## src/rtl/pc_ctrl.sv

```systemverilog
// Fetch-PC controller: owns the PC, EPC and exception level, and selects the
// next fetch address from decode control flow, exceptions and eret.
module pc_ctrl #(
  parameter int unsigned      WIDTH       = 32,
  parameter logic [WIDTH-1:0] RESET_PC    = 32'h0000_3000,
  parameter logic [WIDTH-1:0] EXC_VECTOR  = 32'h0000_4180,
  parameter bit               ALIGN_CHECK = 1'b1
) (
  input  logic             clk,
  input  logic             reset,
  input  logic             stall,
  input  logic [WIDTH-1:0] d_pc,
  input  logic             d_valid,
  input  logic             jal,
  input  logic             jr,
  input  logic             beq,
  input  logic             iseq,
  input  logic [25:0]      imm26,
  input  logic [15:0]      imm16,
  input  logic [WIDTH-1:0] drs,
  input  logic             exc_req,
  input  logic [WIDTH-1:0] exc_epc,
  input  logic             eret,
  output logic [WIDTH-1:0] pc,
  output logic [WIDTH-1:0] pc_plus4,
  output logic [WIDTH-1:0] npc,
  output logic [WIDTH-1:0] epc,
  output logic             exl,
  output logic             redirect,
  output logic             fetch_misalign
);

  localparam int unsigned EXT_W = WIDTH - 18;

  typedef enum logic {
    NORMAL  = 1'b0,
    HANDLER = 1'b1
  } mode_t;

  mode_t            mode_q, mode_d;
  logic [WIDTH-1:0] pc_q;
  logic [WIDTH-1:0] epc_q, epc_d;
  logic             redirect_q, redirect_d;

  logic [WIDTH-1:0] jump_tgt;
  logic [WIDTH-1:0] br_off;
  logic [WIDTH-1:0] br_tgt;

  // Decode-stage targets; the delay slot is never squashed here.
  assign jump_tgt = {d_pc[WIDTH-1:28], imm26, 2'b00};
  assign br_off   = {{EXT_W{imm16[15]}}, imm16, 2'b00};
  assign br_tgt   = d_pc + WIDTH'(4) + br_off;
  assign pc_plus4 = pc_q + WIDTH'(4);

  // State registers; reset is asynchronous.
  always_ff @(posedge clk or posedge reset) begin
    if (reset) begin
      mode_q     <= NORMAL;
      pc_q       <= RESET_PC;
      epc_q      <= '0;
      redirect_q <= 1'b0;
    end else begin
      mode_q     <= mode_d;
      pc_q       <= npc;
      epc_q      <= epc_d;
      redirect_q <= redirect_d;
    end
  end

  // Strict-priority next-PC selection; exception and eret override stall.
  always_comb begin
    mode_d     = mode_q;
    epc_d      = epc_q;
    redirect_d = 1'b0;
    npc        = pc_plus4;
    if (exc_req) begin
      npc        = EXC_VECTOR;
      mode_d     = HANDLER;
      redirect_d = 1'b1;
      if (mode_q == NORMAL) begin
        epc_d = exc_epc;
      end
    end else if (eret) begin
      npc        = epc_q;
      mode_d     = NORMAL;
      redirect_d = 1'b1;
    end else if (stall) begin
      npc = pc_q;
    end else if (d_valid && jal) begin
      npc        = jump_tgt;
      redirect_d = 1'b1;
    end else if (d_valid && jr) begin
      npc        = drs;
      redirect_d = 1'b1;
    end else if (d_valid && beq && iseq) begin
      npc        = br_tgt;
      redirect_d = 1'b1;
    end
  end

  assign pc       = pc_q;
  assign epc      = epc_q;
  assign exl      = (mode_q == HANDLER);
  assign redirect = redirect_q;

  generate
    if (ALIGN_CHECK) begin : g_align
      assign fetch_misalign = |pc_q[1:0];
    end else begin : g_noalign
      assign fetch_misalign = 1'b0;
    end
  endgenerate

endmodule

```

## config.mk

```make
export PLATFORM = ihp-sg13g2
export DESIGN_NAME = pc_ctrl
export DESIGN_NICKNAME = d
export VERILOG_FILES = /design/src/rtl/pc_ctrl.sv
export SDC_FILE = /design/constraint.sdc
export NUM_CORES = 1
export LEC_CHECK = 0
export ABC_AREA = 0
export BUFFER_PORTS_ARGS = -buffer_cell sg13g2_buf_4
export CAP_MARGIN = 30
export CORE_AREA = 18 18 167 170
export CTS_BUF_LIST = sg13g2_buf_16
export CTS_CLUSTER_DIAMETER = 200
export DETAILED_ROUTE_END_ITERATION = 8
export DIE_AREA = 0 0 185 188
export HOLD_SLACK_MARGIN = 0.03
export PLACE_DENSITY = 0.9
export SKIP_CTS_REPAIR_TIMING = 1
export SLEW_MARGIN = 20
export SYNTH_ARGS = -nofsm -noshare
export SYNTH_HDL_FRONTEND = slang
export SYNTH_SLANG_ARGS = --single-unit
export TNS_END_PERCENT = 100
```

## constraint.sdc

```tcl
create_clock -name clk -period 2.3 [get_ports clk]
set_input_delay 0.23 -clock clk [delete_from_list [all_inputs] [get_ports clk]]
set_output_delay 0.23 -clock clk [all_outputs]
set_load 0.03 [all_outputs]
```

==> run summary, run 1 <==
In this run the cell area of the synthesized design comes to 11200 µm². The run gives 31500 µm as the HPWL after detailed placement. VDD sags by at most 3.69 mV. The number of cell rows was 39; the combined buffer and inverter count along the critical path was 15.

The flow ran to the end, but the final reports show violations. The tools report the root cell of the clock tree as sg13g2_buf_16. The type of the setup path with the least slack was flop to primary output. Global routing used 14.3% of the available tracks across all layers.

Port buffering added 278 buffers. The die covers 34800 µm². Largest fanout of any net on the critical path: 4. The worst setup path is launched from a flop. The total count of hold-check failures in the final report is 0, and the part of the cycle the worst path needs is 114%. The first global-routing pass estimated 56000 µm of wire. The synthesized flop and latch total was 66; the DRC violation count after routing was 0.

Sum of internal, switching and leakage power: 0.00492 W. The effective utilization at floorplan is 51.4%. The number of antenna repair diodes was 0; the H-tree level count was 4. At the later pin of the worst-skew pair, clock insertion delay measures 220 ps. The core region is 21900 µm².

The via count of the first global-routing pass is 7392, and the number of distinct library cells after synthesis is 30. In this run the power density over the cells is 297 nW/µm². The number of warnings reported in the yosys synthesis log was 1; the x dimension of the die was 185 µm.

Max-cap violations in this run came to 0. The setup-violating endpoint count in the final report is 9. TritonCTS built the clock tree. The sum of negative setup slack is -923 ps, and the max-slew violation total from the final report is 0. In the routed layout, each cell is associated on average with a via count of 6.52. For the pin with the worst max-slew slack, the measured transition is 372 ps. Measured against its own limit, the worst slew margin works out to 85.1%. The checks that failed: fanout limit, setup timing.

The synthesis-to-layout area growth works out to 47.3%. Setup repair after global routing could not meet its margin everywhere. For the remaining antenna violation count after routing, the log shows 0.

The pin count of the biggest net entering global routing is 17. The post-route minimum period came out at 2630 ps. The worst setup slack after layout is -330 ps, and the post-synthesis cell count is 866. STA puts the critical path data arrival time at 2400 ps. The number of sinks driven by the clock tree was 66; the filler-free cell count of the finished design was 1223. The tools report the number of max-fanout violations in the final report as 1. The share of layout cells above drive strength 1 was 26.5%; the cell count after placement was 1152. Summing over every cut layer, the via total after detailed routing is 7975. Dividing the detail-routed wire length by the instance count gives 32.9 µm.

The number of tap instances is 0, and the routability-driven placement congestion ratio is 0.615. The tools report the initial antenna violation count as 0. The net count after synthesis came out at 1014. The worst setup path is captured at a primary output. The worst-case clock buffer depth was 2. The number of design-rule violations left by the first detailed-router iteration was 801. In this run the worst hold path is classified as input pin to flop. In the layout the commonest cells are 274 x sg13g2_buf_4, 118 x sg13g2_buf_1, 80 x sg13g2_inv_1.

The logs give 40200 µm for the total length of routed wires and 17 for the number of buffers created by CTS. STA puts the critical path data required time at 2070 ps. The maximum achievable frequency was 0.380 GHz; the final worst clock skew was 8.26 ps. Among cell families on the critical path, the largest total delay comes from buffers and inverters. The most common cell after layout, fill and taps aside was sg13g2_buf_4. The clock-pin slew reported for the worst setup and hold paths after clock tree synthesis came out at 20 ps. For this design, the slowest cell found on the critical path is sg13g2_and4_2. The run gives 495 nW as the leakage power summed over all cells.

The total iterations of the first detailed-routing run came out at 5. For the worst slack after detailed placement, the log shows -7.73 ps. The die is 188 µm tall. The largest single stage delay on the critical path is 220 ps. The critical path goes through and4_2 -> buf_1 -> buf_1 -> buf_1 -> buf_1 -> buf_1 -> buf_1 -> buf_1 -> buf_1 -> buf_1 -> buf_1 -> buf_1 -> buf_1 -> buf_1 -> buf_1 -> xnor2_1 -> nor2_1 -> nor3_2 -> a21oi_1 -> a21oi_2 -> a21o_1 -> buf_4. The tools report the top-level port count as 279. Sequential elements use 28.8% of the synthesized area. At the end of the flow, the number of nets in the layout was 1359. For this run the aggregate overflow at the end of global routing stands at 0. By instance count, the cell type seen most on the critical path is sg13g2_buf_1. The post-synthesis area per instance was 13.0 µm².
[worst min-delay path, delay by kind of cell]
| kind | cells | cell delay [ps] |
|---|---|---|
| simple gates | 1 | 40 |
| compound gates | 1 | 40 |
| buf+inv | 1 | 60 |
[routing by layer]
layer	track usage, %	wire (µm)	vias up
Metal5	0	119	-
Metal4	0.918	3230	14
Metal3	22.4	17900	494
Metal2	35.0	19000	3722
Metal1	-	-	3745
[through the flow]
step           utilization [%]  cell area [µm²]  hold slack (ps)
2_1_floorplan                -            11300              326
4_1_cts                   73.7            16100              177
5_1_grt                   75.7            16600              192
6_report                  75.7            16600              194
3_5_place_dp              69.8            15300              326
3_3_place_gp              69.8            15300              325
[cell families (layout without fill, tap and decap cells)]
logic type / after synthesis / count (layout) / share of synthesized area, %
buffers and inverters: 144 / 501 / 8.85
multiplexers: 51 / 51 / 8.23
flip-flops: 66 / 66 / 28.8
AND/OR/NAND/NOR: 299 / 299 / 22.7
XOR/XNOR: 77 / 77 / 9.94
AO/OA/AOI/OAI: 229 / 229 / 21.5
[final timing paths]
| path | startpoint | endpoint | slack, ps | depth (start not counted) |
|---|---|---|---|---|
| worst max-delay path | pc[3] | npc[6] | -330 | 22 |
| worst min-delay path | exc_epc[28] | epc[28] | 190 | 3 |
| worst max register to register | pc[3] | pc[6] | 100 | 21 |
| worst min register to register | epc[3] | epc[3] | 340 | 1 |
| max in group asynchronous | reset | epc[4] | 1300 | 5 |
| min in group asynchronous | reset | epc[27] | 310 | 2 |
[report_power, final]
part	internal [W]	total (W)	switching (W)
logic	0.000678	0.00151	0.000835
registers	0.00175	0.00186	0.000116
clock network	0.00108	0.00155	0.000462
total	0.00351	0.00492	0.00141
[area by class of cell]
class	instances	area, µm²
clock buffers	17	771
clock inverters	14	76.2
fillers	919	5300
inverters	66	359
multi-input cells	656	7100
flip-flops and latches	66	3240
repair buffers	404	5020
[cell usage after synthesis, drive strengths merged]
master / number / area share [%]
or2: 15 / 1.2
nand3: 26 / 2.1
a221oi: 41 / 5.3
dlygate4sd2: 1 / 0.13
a21o: 23 / 2.6
nor4: 9 / 1.1
nor2: 74 / 4.8
buf: 77 / 5.5
o21ai: 78 / 6.3
nand3b: 3 / 0.34
and2: 20 / 1.6
and4: 3 / 0.39
nand2: 74 / 4.8
nand2b: 16 / 1.3
and3: 5 / 0.57
a22oi: 17 / 1.6
xnor2: 63 / 8.1
or3: 1 / 0.11
inv: 66 / 3.2
nor2b: 13 / 1.0
nor3: 29 / 2.3
or4: 1 / 0.13
dfrbpq: 66 / 29
mux2: 51 / 8.2
a21oi: 70 / 5.7
xor2: 14 / 1.8
nand4: 10 / 0.97
[flip-flops by register name, summed over array words and instances, names as in the netlist]
name and count:
epc 32, pc 32, exl 1, redirect 1
Power figures use the tool's default switching activity.
==> run 2: changes to the inputs <==
--- a/config.mk
+++ b/config.mk
@@ -5,7 +5,7 @@
 export SDC_FILE = /design/constraint.sdc
 export NUM_CORES = 1
 export LEC_CHECK = 0
-export ABC_AREA = 0
+export ABC_AREA = 1
 export BUFFER_PORTS_ARGS = -buffer_cell sg13g2_buf_4
 export CAP_MARGIN = 30
 export CORE_AREA = 18 18 167 170
@@ -14,7 +14,8 @@
 export DETAILED_ROUTE_END_ITERATION = 8
 export DIE_AREA = 0 0 185 188
 export HOLD_SLACK_MARGIN = 0.03
-export PLACE_DENSITY = 0.9
+export PLACE_DENSITY = 0.87
+export REMOVE_ABC_BUFFERS = 1
 export SKIP_CTS_REPAIR_TIMING = 1
 export SLEW_MARGIN = 20
 export SYNTH_ARGS = -nofsm -noshare
==> constraint.sdc (replaced) <==
create_clock -name clk -period 2.1 [get_ports clk]
set_input_delay 0.21 -clock clk [delete_from_list [all_inputs] [get_ports clk]]
set_output_delay 0.21 -clock clk [all_outputs]
set_load 0.03 [all_outputs]
==> run summary, run 2 <==
Total count of hold-check failures in the final report: 0 (unchanged). The run gives 1205 (+4.6%) as the cell count after placement. The run gives 779 (-10%) as the post-synthesis cell count. Library cell occupying the most area in the post-synthesis netlist: sg13g2_dfrbpq_1.

The length of routed wiring on Metal2 was 18700 µm (-1.5%). For the top-level port count, the log shows 279 (unchanged). In this run the worst hold path is classified as input pin to flop. The post-route minimum period came out at 3440 ps.

The area share of the leading cell type in the synthesized netlist is 32.3% (+3.5 points). CTS placed an instance of sg13g2_buf_16 at the clock tree root. The max-cap check violation count was 0 (unchanged). The proportion of synthesized chip area in sequential cells is 32.3% (+3.5 points), and the number of warnings reported in the yosys synthesis log is 1 (unchanged). By count the netlist is led by 111 x sg13g2_nand2_1, 81 x sg13g2_o21ai_1, 77 x sg13g2_a21oi_1, 76 x sg13g2_inv_1, 66 x sg13g2_dfrbpq_1. The largest fanout of any net on the critical path was 3 (-1); the global routing usage summed across all routing layers was 13.0% (-1.2 points). Share of layout cells above drive strength 1: 29.0% (+2.5 points).

The source-to-sink clock delay at the later pin of the worst-skew pair was 220 ps (about the same). The worst setup slack after layout was -1340 ps (-1010 ps). Sorting the synthesized cells by area gives the leading types as sg13g2_dfrbpq_1 32%, sg13g2_xnor2_1 8.4%, sg13g2_nand2_1 8.0%.

The worst max-slew margin expressed relative to the limit came out at 85.8% (+0.70 points). The via density per instance was 5.71 (-12%); the global route total overflow was 0 (unchanged). For the filler-free cell count of the finished design, the log shows 1268 (+3.7%). The number of design-rule violations left by the first detailed-router iteration was 562 (-30%); the floorplan die area was 34800 µm² (unchanged). Length in cells of the worst reg-to-reg path: 36 (+71%).

The net count of the finished layout came out at 1404 (+3.3%). For this run, the top clock speed supported by timing is 0.290 GHz. The run gives 7.26 mV (+97%) as the worst supply voltage drop on vdd.

The run gives 10000 µm² (-11%) as the cell area after technology mapping. TritonCTS built the clock tree. Average wire length per cell after detail routing: 28.3 µm (-14%).

The logs give 15000 µm² (-1.8%) for the cell area after placement and 5.55 ps (-2.72 ps) for the final worst clock skew. The delay of the slowest cell on the worst path works out to 180 ps (-40 ps). Leaving out fill and tap cells, the most frequent cell in the layout is sg13g2_buf_4. The smallest hold slack came out at 170 ps (-24.2 ps). The x dimension of the die is 185 µm (unchanged), and the number of antenna repair diodes is 0 (unchanged). From synthesis to final layout, the design area changed by 63.5%. Among all flip-flop cells after synthesis, the most frequent one is sg13g2_dfrbpq_1. The tools report the number of max-fanout violations in the final report as 1 (unchanged). The post-synthesis area per instance is 12.8 µm² (-1.0%), and the wire length of the first global-routing pass is 50800 µm (-9.2%). For the via count of the first global-routing pass, the log shows 6855 (-7.3%). The count of input and output buffers was 278 (unchanged); the worst-case clock buffer depth was 2 (unchanged).

The run gives 21900 µm² (unchanged) as the area of the core. The total Metal4 wirelength after detailed routing was 2040 µm (-37%); the number of buffers created by CTS was 17 (unchanged). The tools report the finished layout cell area as 16400 µm² (-1.2%).

For this design, the slowest cell found on the critical path is sg13g2_dfrbpq_2. By instance count, the leading cell after synthesis is sg13g2_nand2_1. The final reports fail on fanout limit, setup timing.

The top cell types in the final layout, fill and taps aside, are 257 x sg13g2_buf_4, 199 x sg13g2_buf_1, 106 x sg13g2_nand2_1. The run gives 512 nW (+3.4%) as the leakage power summed over all cells. The count of vias placed by the detailed router is 7245 (-9.2%). For the number of cell rows, the log shows 39 (unchanged). The type of the setup path with the least slack is flop to primary output.

The DRC violation count after routing is 0 (unchanged), and the clock-pin slew reported for the worst setup and hold paths after clock tree synthesis is 20 ps (about the same). The logs give 17 (unchanged) for the pin count of the biggest net entering global routing and 0 (unchanged) for the max-slew violation total from the final report. Number of sinks driven by the clock tree: 66 (unchanged). STA classifies the critical path endpoint as a primary output. The total length of routed wires is 35900 µm (-11%), and the filler cell count in the final layout is 943 (+2.6%). The number of cells on the worst hold path was 3 (unchanged).

Setup repair after global routing could not meet its margin everywhere. The height of the die works out to 188 µm (unchanged). Initial antenna violation count: 0 (unchanged). The run gives 0 (unchanged) as the number of tap instances. The effective utilization at floorplan is 45.8% (-5.6 points), and the area of combinational cells with multiple inputs is 5920 µm² (-17%).

The H-tree level count was 4 (unchanged); the HPWL after detailed placement was 28600 µm (-9.2%). The setup-violating endpoint count in the final report is 45 (+36). The pin slew with the least headroom to its limit works out to 355 ps (-17.5 ps). For the total iterations of the first detailed-routing run, the log shows 5 (unchanged).

The remaining antenna violation count after routing is 0 (unchanged). For the routability-driven placement congestion ratio, the log shows 0.602 (-2.2%). Data required time of the worst path: 1890 ps (-180 ps).

The dominant cell type by count on the critical path was sg13g2_nand2_2. The run finished, with violations left. The worst setup path is launched from a flop. The storage element area was 3240 µm² (unchanged). The synthesized flop and latch total was 66 (unchanged). The total Metal3 wirelength after detailed routing was 15100 µm (-16%); the power per standard cell area was 326 nW/µm² (+9.9%). The critical path arrival was 3230 ps (+830 ps).

The part of the cycle the worst path needs came out at 164%. For the number of distinct library cells after synthesis, the log shows 32 (+6.7%).
-- run 2: changes by cell type after synthesis, moves of 16 or more --
cell,previous run,this run
sg13g2_a21o_1,23,3
sg13g2_a221oi_1,41,7
sg13g2_and2_1,20,4
sg13g2_buf_1,58,26
sg13g2_mux2_1,51,18
sg13g2_nand2_1,74,111
sg13g2_nand2_2,0,17
sg13g2_nor3_1,29,5
-- run 2: area by class of cell --
class                           count  share of cell area (%)
Clock buffer                       17                    4.71
Clock inverter                     14                   0.466
Multi-Input combinational cell    592                    36.2
Sequential cell                    66                    19.8
Timing Repair Buffer              495                    35.9
Inverter                           84                    3.03
-- run 2: cells by family after synthesis --
group,after synthesis,synth area share (%)
AND/OR/NAND/NOR,315,26.7
multiplexers,18,3.26
XOR/XNOR,85,12.3
buffers and inverters,121,8.99
flip-flops,66,32.3
AO/OA/AOI/OAI,174,16.4
-- run 2: final timing paths --
path	slack, ps	end	from
max	-1340	npc[30]	pc[2]
min reg2reg	310	epc[25]	epc[25]
min in group asynchronous	560	epc[25]	reset
max reg2reg	-960	pc[30]	pc[2]
min	170	epc[21]	exc_epc[21]
max in group asynchronous	1130	pc[5]	reset
-- run 2: where the power goes --
group / internal, W / switching (W)
Sequential: 0.00189 / 0.0000957
Combinational: 0.000777 / 0.000886
Clock: 0.00119 / 0.000505
Total: 0.00385 / 0.00149
-- run 2: through the flow --
stage / TNS (ps) / worst slack (ps) / power [W] / utilization [%]
global route: -40070 / -1590 / 0.00553 / 74.9
CTS: -25870 / -1250 / 0.00527 / 72.5
floorplan: -27010 / -1040 / 0.00275 / -
detailed placement: -19190 / -933 / 0.00356 / 68.6
global placement: -15140 / -806 / 0.00353 / 68.6
finish: -29910 / -1340 / 0.00534 / 74.9
-- run 2: routing by layer --
metal | vias to the layer above | GRT usage, % | part of all wire, %
Metal1 | 3574 | - | -
Metal2 | 3311 | 33.0 | 52
Metal3 | 356 | 20.0 | 42
Metal4 | 4 | 0.365 | 5.7
Metal5 | - | 0 | 0.075
-- run 2: worst max-delay path, delay by kind of cell (launching register included) --
family / cells / cell delay [ps]
flip-flops: 1 / 180
XOR/XNOR: 1 / 170
AND/OR/NAND/NOR: 31 / 2300
AO/OA/AOI/OAI: 1 / 70
buffers and inverters: 4 / 290
==> run 3: changes to the inputs <==
--- a/config.mk
+++ b/config.mk
@@ -14,8 +14,9 @@
 export DETAILED_ROUTE_END_ITERATION = 8
 export DIE_AREA = 0 0 185 188
 export HOLD_SLACK_MARGIN = 0.03
-export PLACE_DENSITY = 0.87
+export PLACE_DENSITY = 0.77
 export REMOVE_ABC_BUFFERS = 1
+export SETUP_SLACK_MARGIN = 0.02
 export SKIP_CTS_REPAIR_TIMING = 1
 export SLEW_MARGIN = 20
 export SYNTH_ARGS = -nofsm -noshare
==> run summary, run 3 (same netlist as run 2, synthesis figures left out) <==
The run finished, with violations left. The final reports fail on fanout limit, setup timing. For the routability-driven placement congestion ratio, the log shows 0.592 (-1.6%). The pin slew with the least headroom to its limit is 347 ps (-7.65 ps). The sum of internal, switching and leakage power is 0.00533 W (-0.20%), and the number of design-rule violations left by the first detailed-router iteration is 492 (-12%). The number of max-fanout violations in the final report was 1 (unchanged); the part of the cycle the worst path needs was 158% (-5.7 points).

The worst-case clock buffer depth was 2 (unchanged); the worst max-slew margin expressed relative to the limit was 86.1% (+0.31 points). The setup-violating endpoint count in the final report is 45 (unchanged), and the clock-pin slew reported for the worst setup and hold paths after clock tree synthesis is 20 ps (about the same). Setup repair after global routing could not meet its margin everywhere. The run gives 279 (unchanged) as the top-level port count.

The x dimension of the die was 185 µm (unchanged); the max-cap check violation count was 0 (unchanged). The Metal4 usage in global routing came out at 0.327% (-0.038 points). The height of the die came out at 188 µm (unchanged). The logs give 6.32 ps (+0.769 ps) for the final worst clock skew and 3120 ps (-110 ps) for the critical path arrival.

The DRC violation count after routing is 0 (unchanged). The via count of the first global-routing pass came out at 6874 (+0.28%). The total count of hold-check failures in the final report was 0 (unchanged). Most common cell after layout, fill and taps aside: sg13g2_buf_4. HPWL after detailed placement: 27900 µm (-2.5%). For the total length of routed wires, the log shows 34100 µm (-4.8%).

The min-delay analysis places its worst path in the category input pin to flop. The tools report the length of routed wiring on Metal2 as 17700 µm (-5.5%). The data required time of the worst path came out at 1890 ps (about the same). On the critical path, the stage with the largest delay is an instance of sg13g2_dfrbpq_1. TritonCTS built the clock tree.

The power per standard cell area was 324 nW/µm² (-0.86%). The dominant cell type by count on the critical path was sg13g2_nand2_2. The number of cell rows is 39 (unchanged), and the average wire length per cell after detail routing is 26.7 µm (-5.5%).

The sum of negative setup slack is -26410 ps (+3500 ps), and the largest fanout of any net on the critical path is 3 (unchanged). The worst slack after detailed placement is -900 ps (+32.6 ps), and the pin count of the biggest net entering global routing is 17 (unchanged). The source-to-sink clock delay at the later pin of the worst-skew pair is 210 ps (about the same). Synthesis-to-layout area growth: 64.6%. The critical path is of the flop to primary output type. Total iterations of the first detailed-routing run: 4 (-1). Share of layout cells above drive strength 1: 29.3% (+0.24 points).

The leakage power summed over all cells is 479 nW (-6.5%). The area of the core came out at 21900 µm² (unchanged). The H-tree level count is 4 (unchanged), and the remaining antenna violation count after routing is 0 (unchanged). The run gives 8.85 mV (+22%) as the worst supply voltage drop on vdd. For the total Metal3 wirelength after detailed routing, the log shows 15000 µm (-0.73%).

The tools report the effective utilization at floorplan as 45.8% (unchanged). The global routing usage summed across all routing layers is 12.4% (-0.59 points), and the number of antenna repair diodes is 0 (unchanged). The via density per instance works out to 5.51 (-3.6%). The Metal3 track utilization from global routing was 20.2% (+0.16 points). Number of sinks driven by the clock tree: 66 (unchanged). The net count of the finished layout is 1414 (+0.71%), and the global route total overflow is 0 (unchanged). The root cell of the clock tree was sg13g2_buf_16. The number of buffers created by CTS was 17 (unchanged); the maximum achievable frequency was 0.301 GHz (+3.6%).

The type of origin of the critical path is a flop. The top cell types in the final layout, fill and taps aside, are 254 x sg13g2_buf_4, 207 x sg13g2_buf_1, 102 x sg13g2_nand2_1. The initial antenna violation count came out at 0 (unchanged). The run gives 0 (unchanged) as the number of tap instances. Metal2 is the most crowded layer.

The run gives 48700 µm (-4.2%) as the wire length of the first global-routing pass. The count of input and output buffers is 278 (unchanged), and the max-slew violation total from the final report is 0 (unchanged). The tools report the endpoint class of the critical path as a primary output. The filler cell count in the final layout came out at 1064 (+13%).

The logs give 34800 µm² (unchanged) for the floorplan die area and 1450 µm (-29%) for the total Metal4 wirelength after detailed routing. Worst setup slack after layout: -1230 ps (+119 ps). For the count of vias placed by the detailed router, the log shows 7042 (-2.8%).

The post-route minimum period is 3330 ps (-119 ps), and the delay of the slowest cell on the worst path is 180 ps (about the same). The tools report the Metal2 global-route usage as 30.2% (-2.8 points).
-- run 3: changes by cell type in the layout (fill, tap and decap cells not counted), moves of 2 or more --
cell,before,now
sg13g2_buf_1,199,207
sg13g2_buf_2,17,20
sg13g2_buf_4,257,254
sg13g2_buf_8,21,23
sg13g2_dfrbpq_1,64,66
sg13g2_dfrbpq_2,2,0
sg13g2_nand2_1,106,102
sg13g2_nand2_2,22,26
-- run 3: worst max-delay path, delay by kind of cell, from the launching register on --
family | cells | cell delay (ps)
buf+inv | 4 | 290
flops | 1 | 180
xor+xnor | 1 | 180
compound gates | 1 | 70
simple gates | 31 | 2200
-- run 3: metal layers --
metal | vias up | share of wire, %
Metal1 | 3586 | -
Metal2 | 3212 | 52
Metal3 | 241 | 44
Metal4 | 3 | 4.3
Metal5 | - | 0.091
-- run 3: power breakdown --
part,internal (W),switching [W]
Sequential,0.00189,0.0000933
Combinational,0.000792,0.000870
Clock,0.00119,0.000498
-- run 3: path summary, 6_finish.rpt --
kind	cells past startpoint	slack, ps	to	from
max	37	-1230	npc[30]	pc[3]
min	3	180	epc[24]	exc_epc[24]
max reg2reg	37	-900	pc[30]	pc[3]
min reg2reg	2	310	epc[23]	epc[23]
max in group asynchronous	4	1150	epc[10]	reset
min in group asynchronous	2	350	epc[24]	reset
-- run 3: cell type report --
type / count / area, µm² / share of cell area [%]
clock buffers: 17 / 771 / 4.68
clock inverters: 14 / 76.2 / 0.463
inverters: 84 / 495 / 3.01
multi-input cells: 592 / 5940 / 36.1
flip-flops and latches: 66 / 3230 / 19.6
repair buffers: 505 / 5960 / 36.2
-- run 3: metrics by stage --
stage | hold WS (ps) | cell area (µm²) | cells | util, %
3_3_place_gp | 298 | 15000 | 1207 | 68.6
2_1_floorplan | 292 | 9600 | 742 | -
5_1_grt | 154 | 16500 | 1278 | 75.4
4_1_cts | 148 | 15800 | 1238 | 72.5
6_report | 175 | 16500 | 1278 | 75.4
3_5_place_dp | 302 | 15000 | 1207 | 68.6
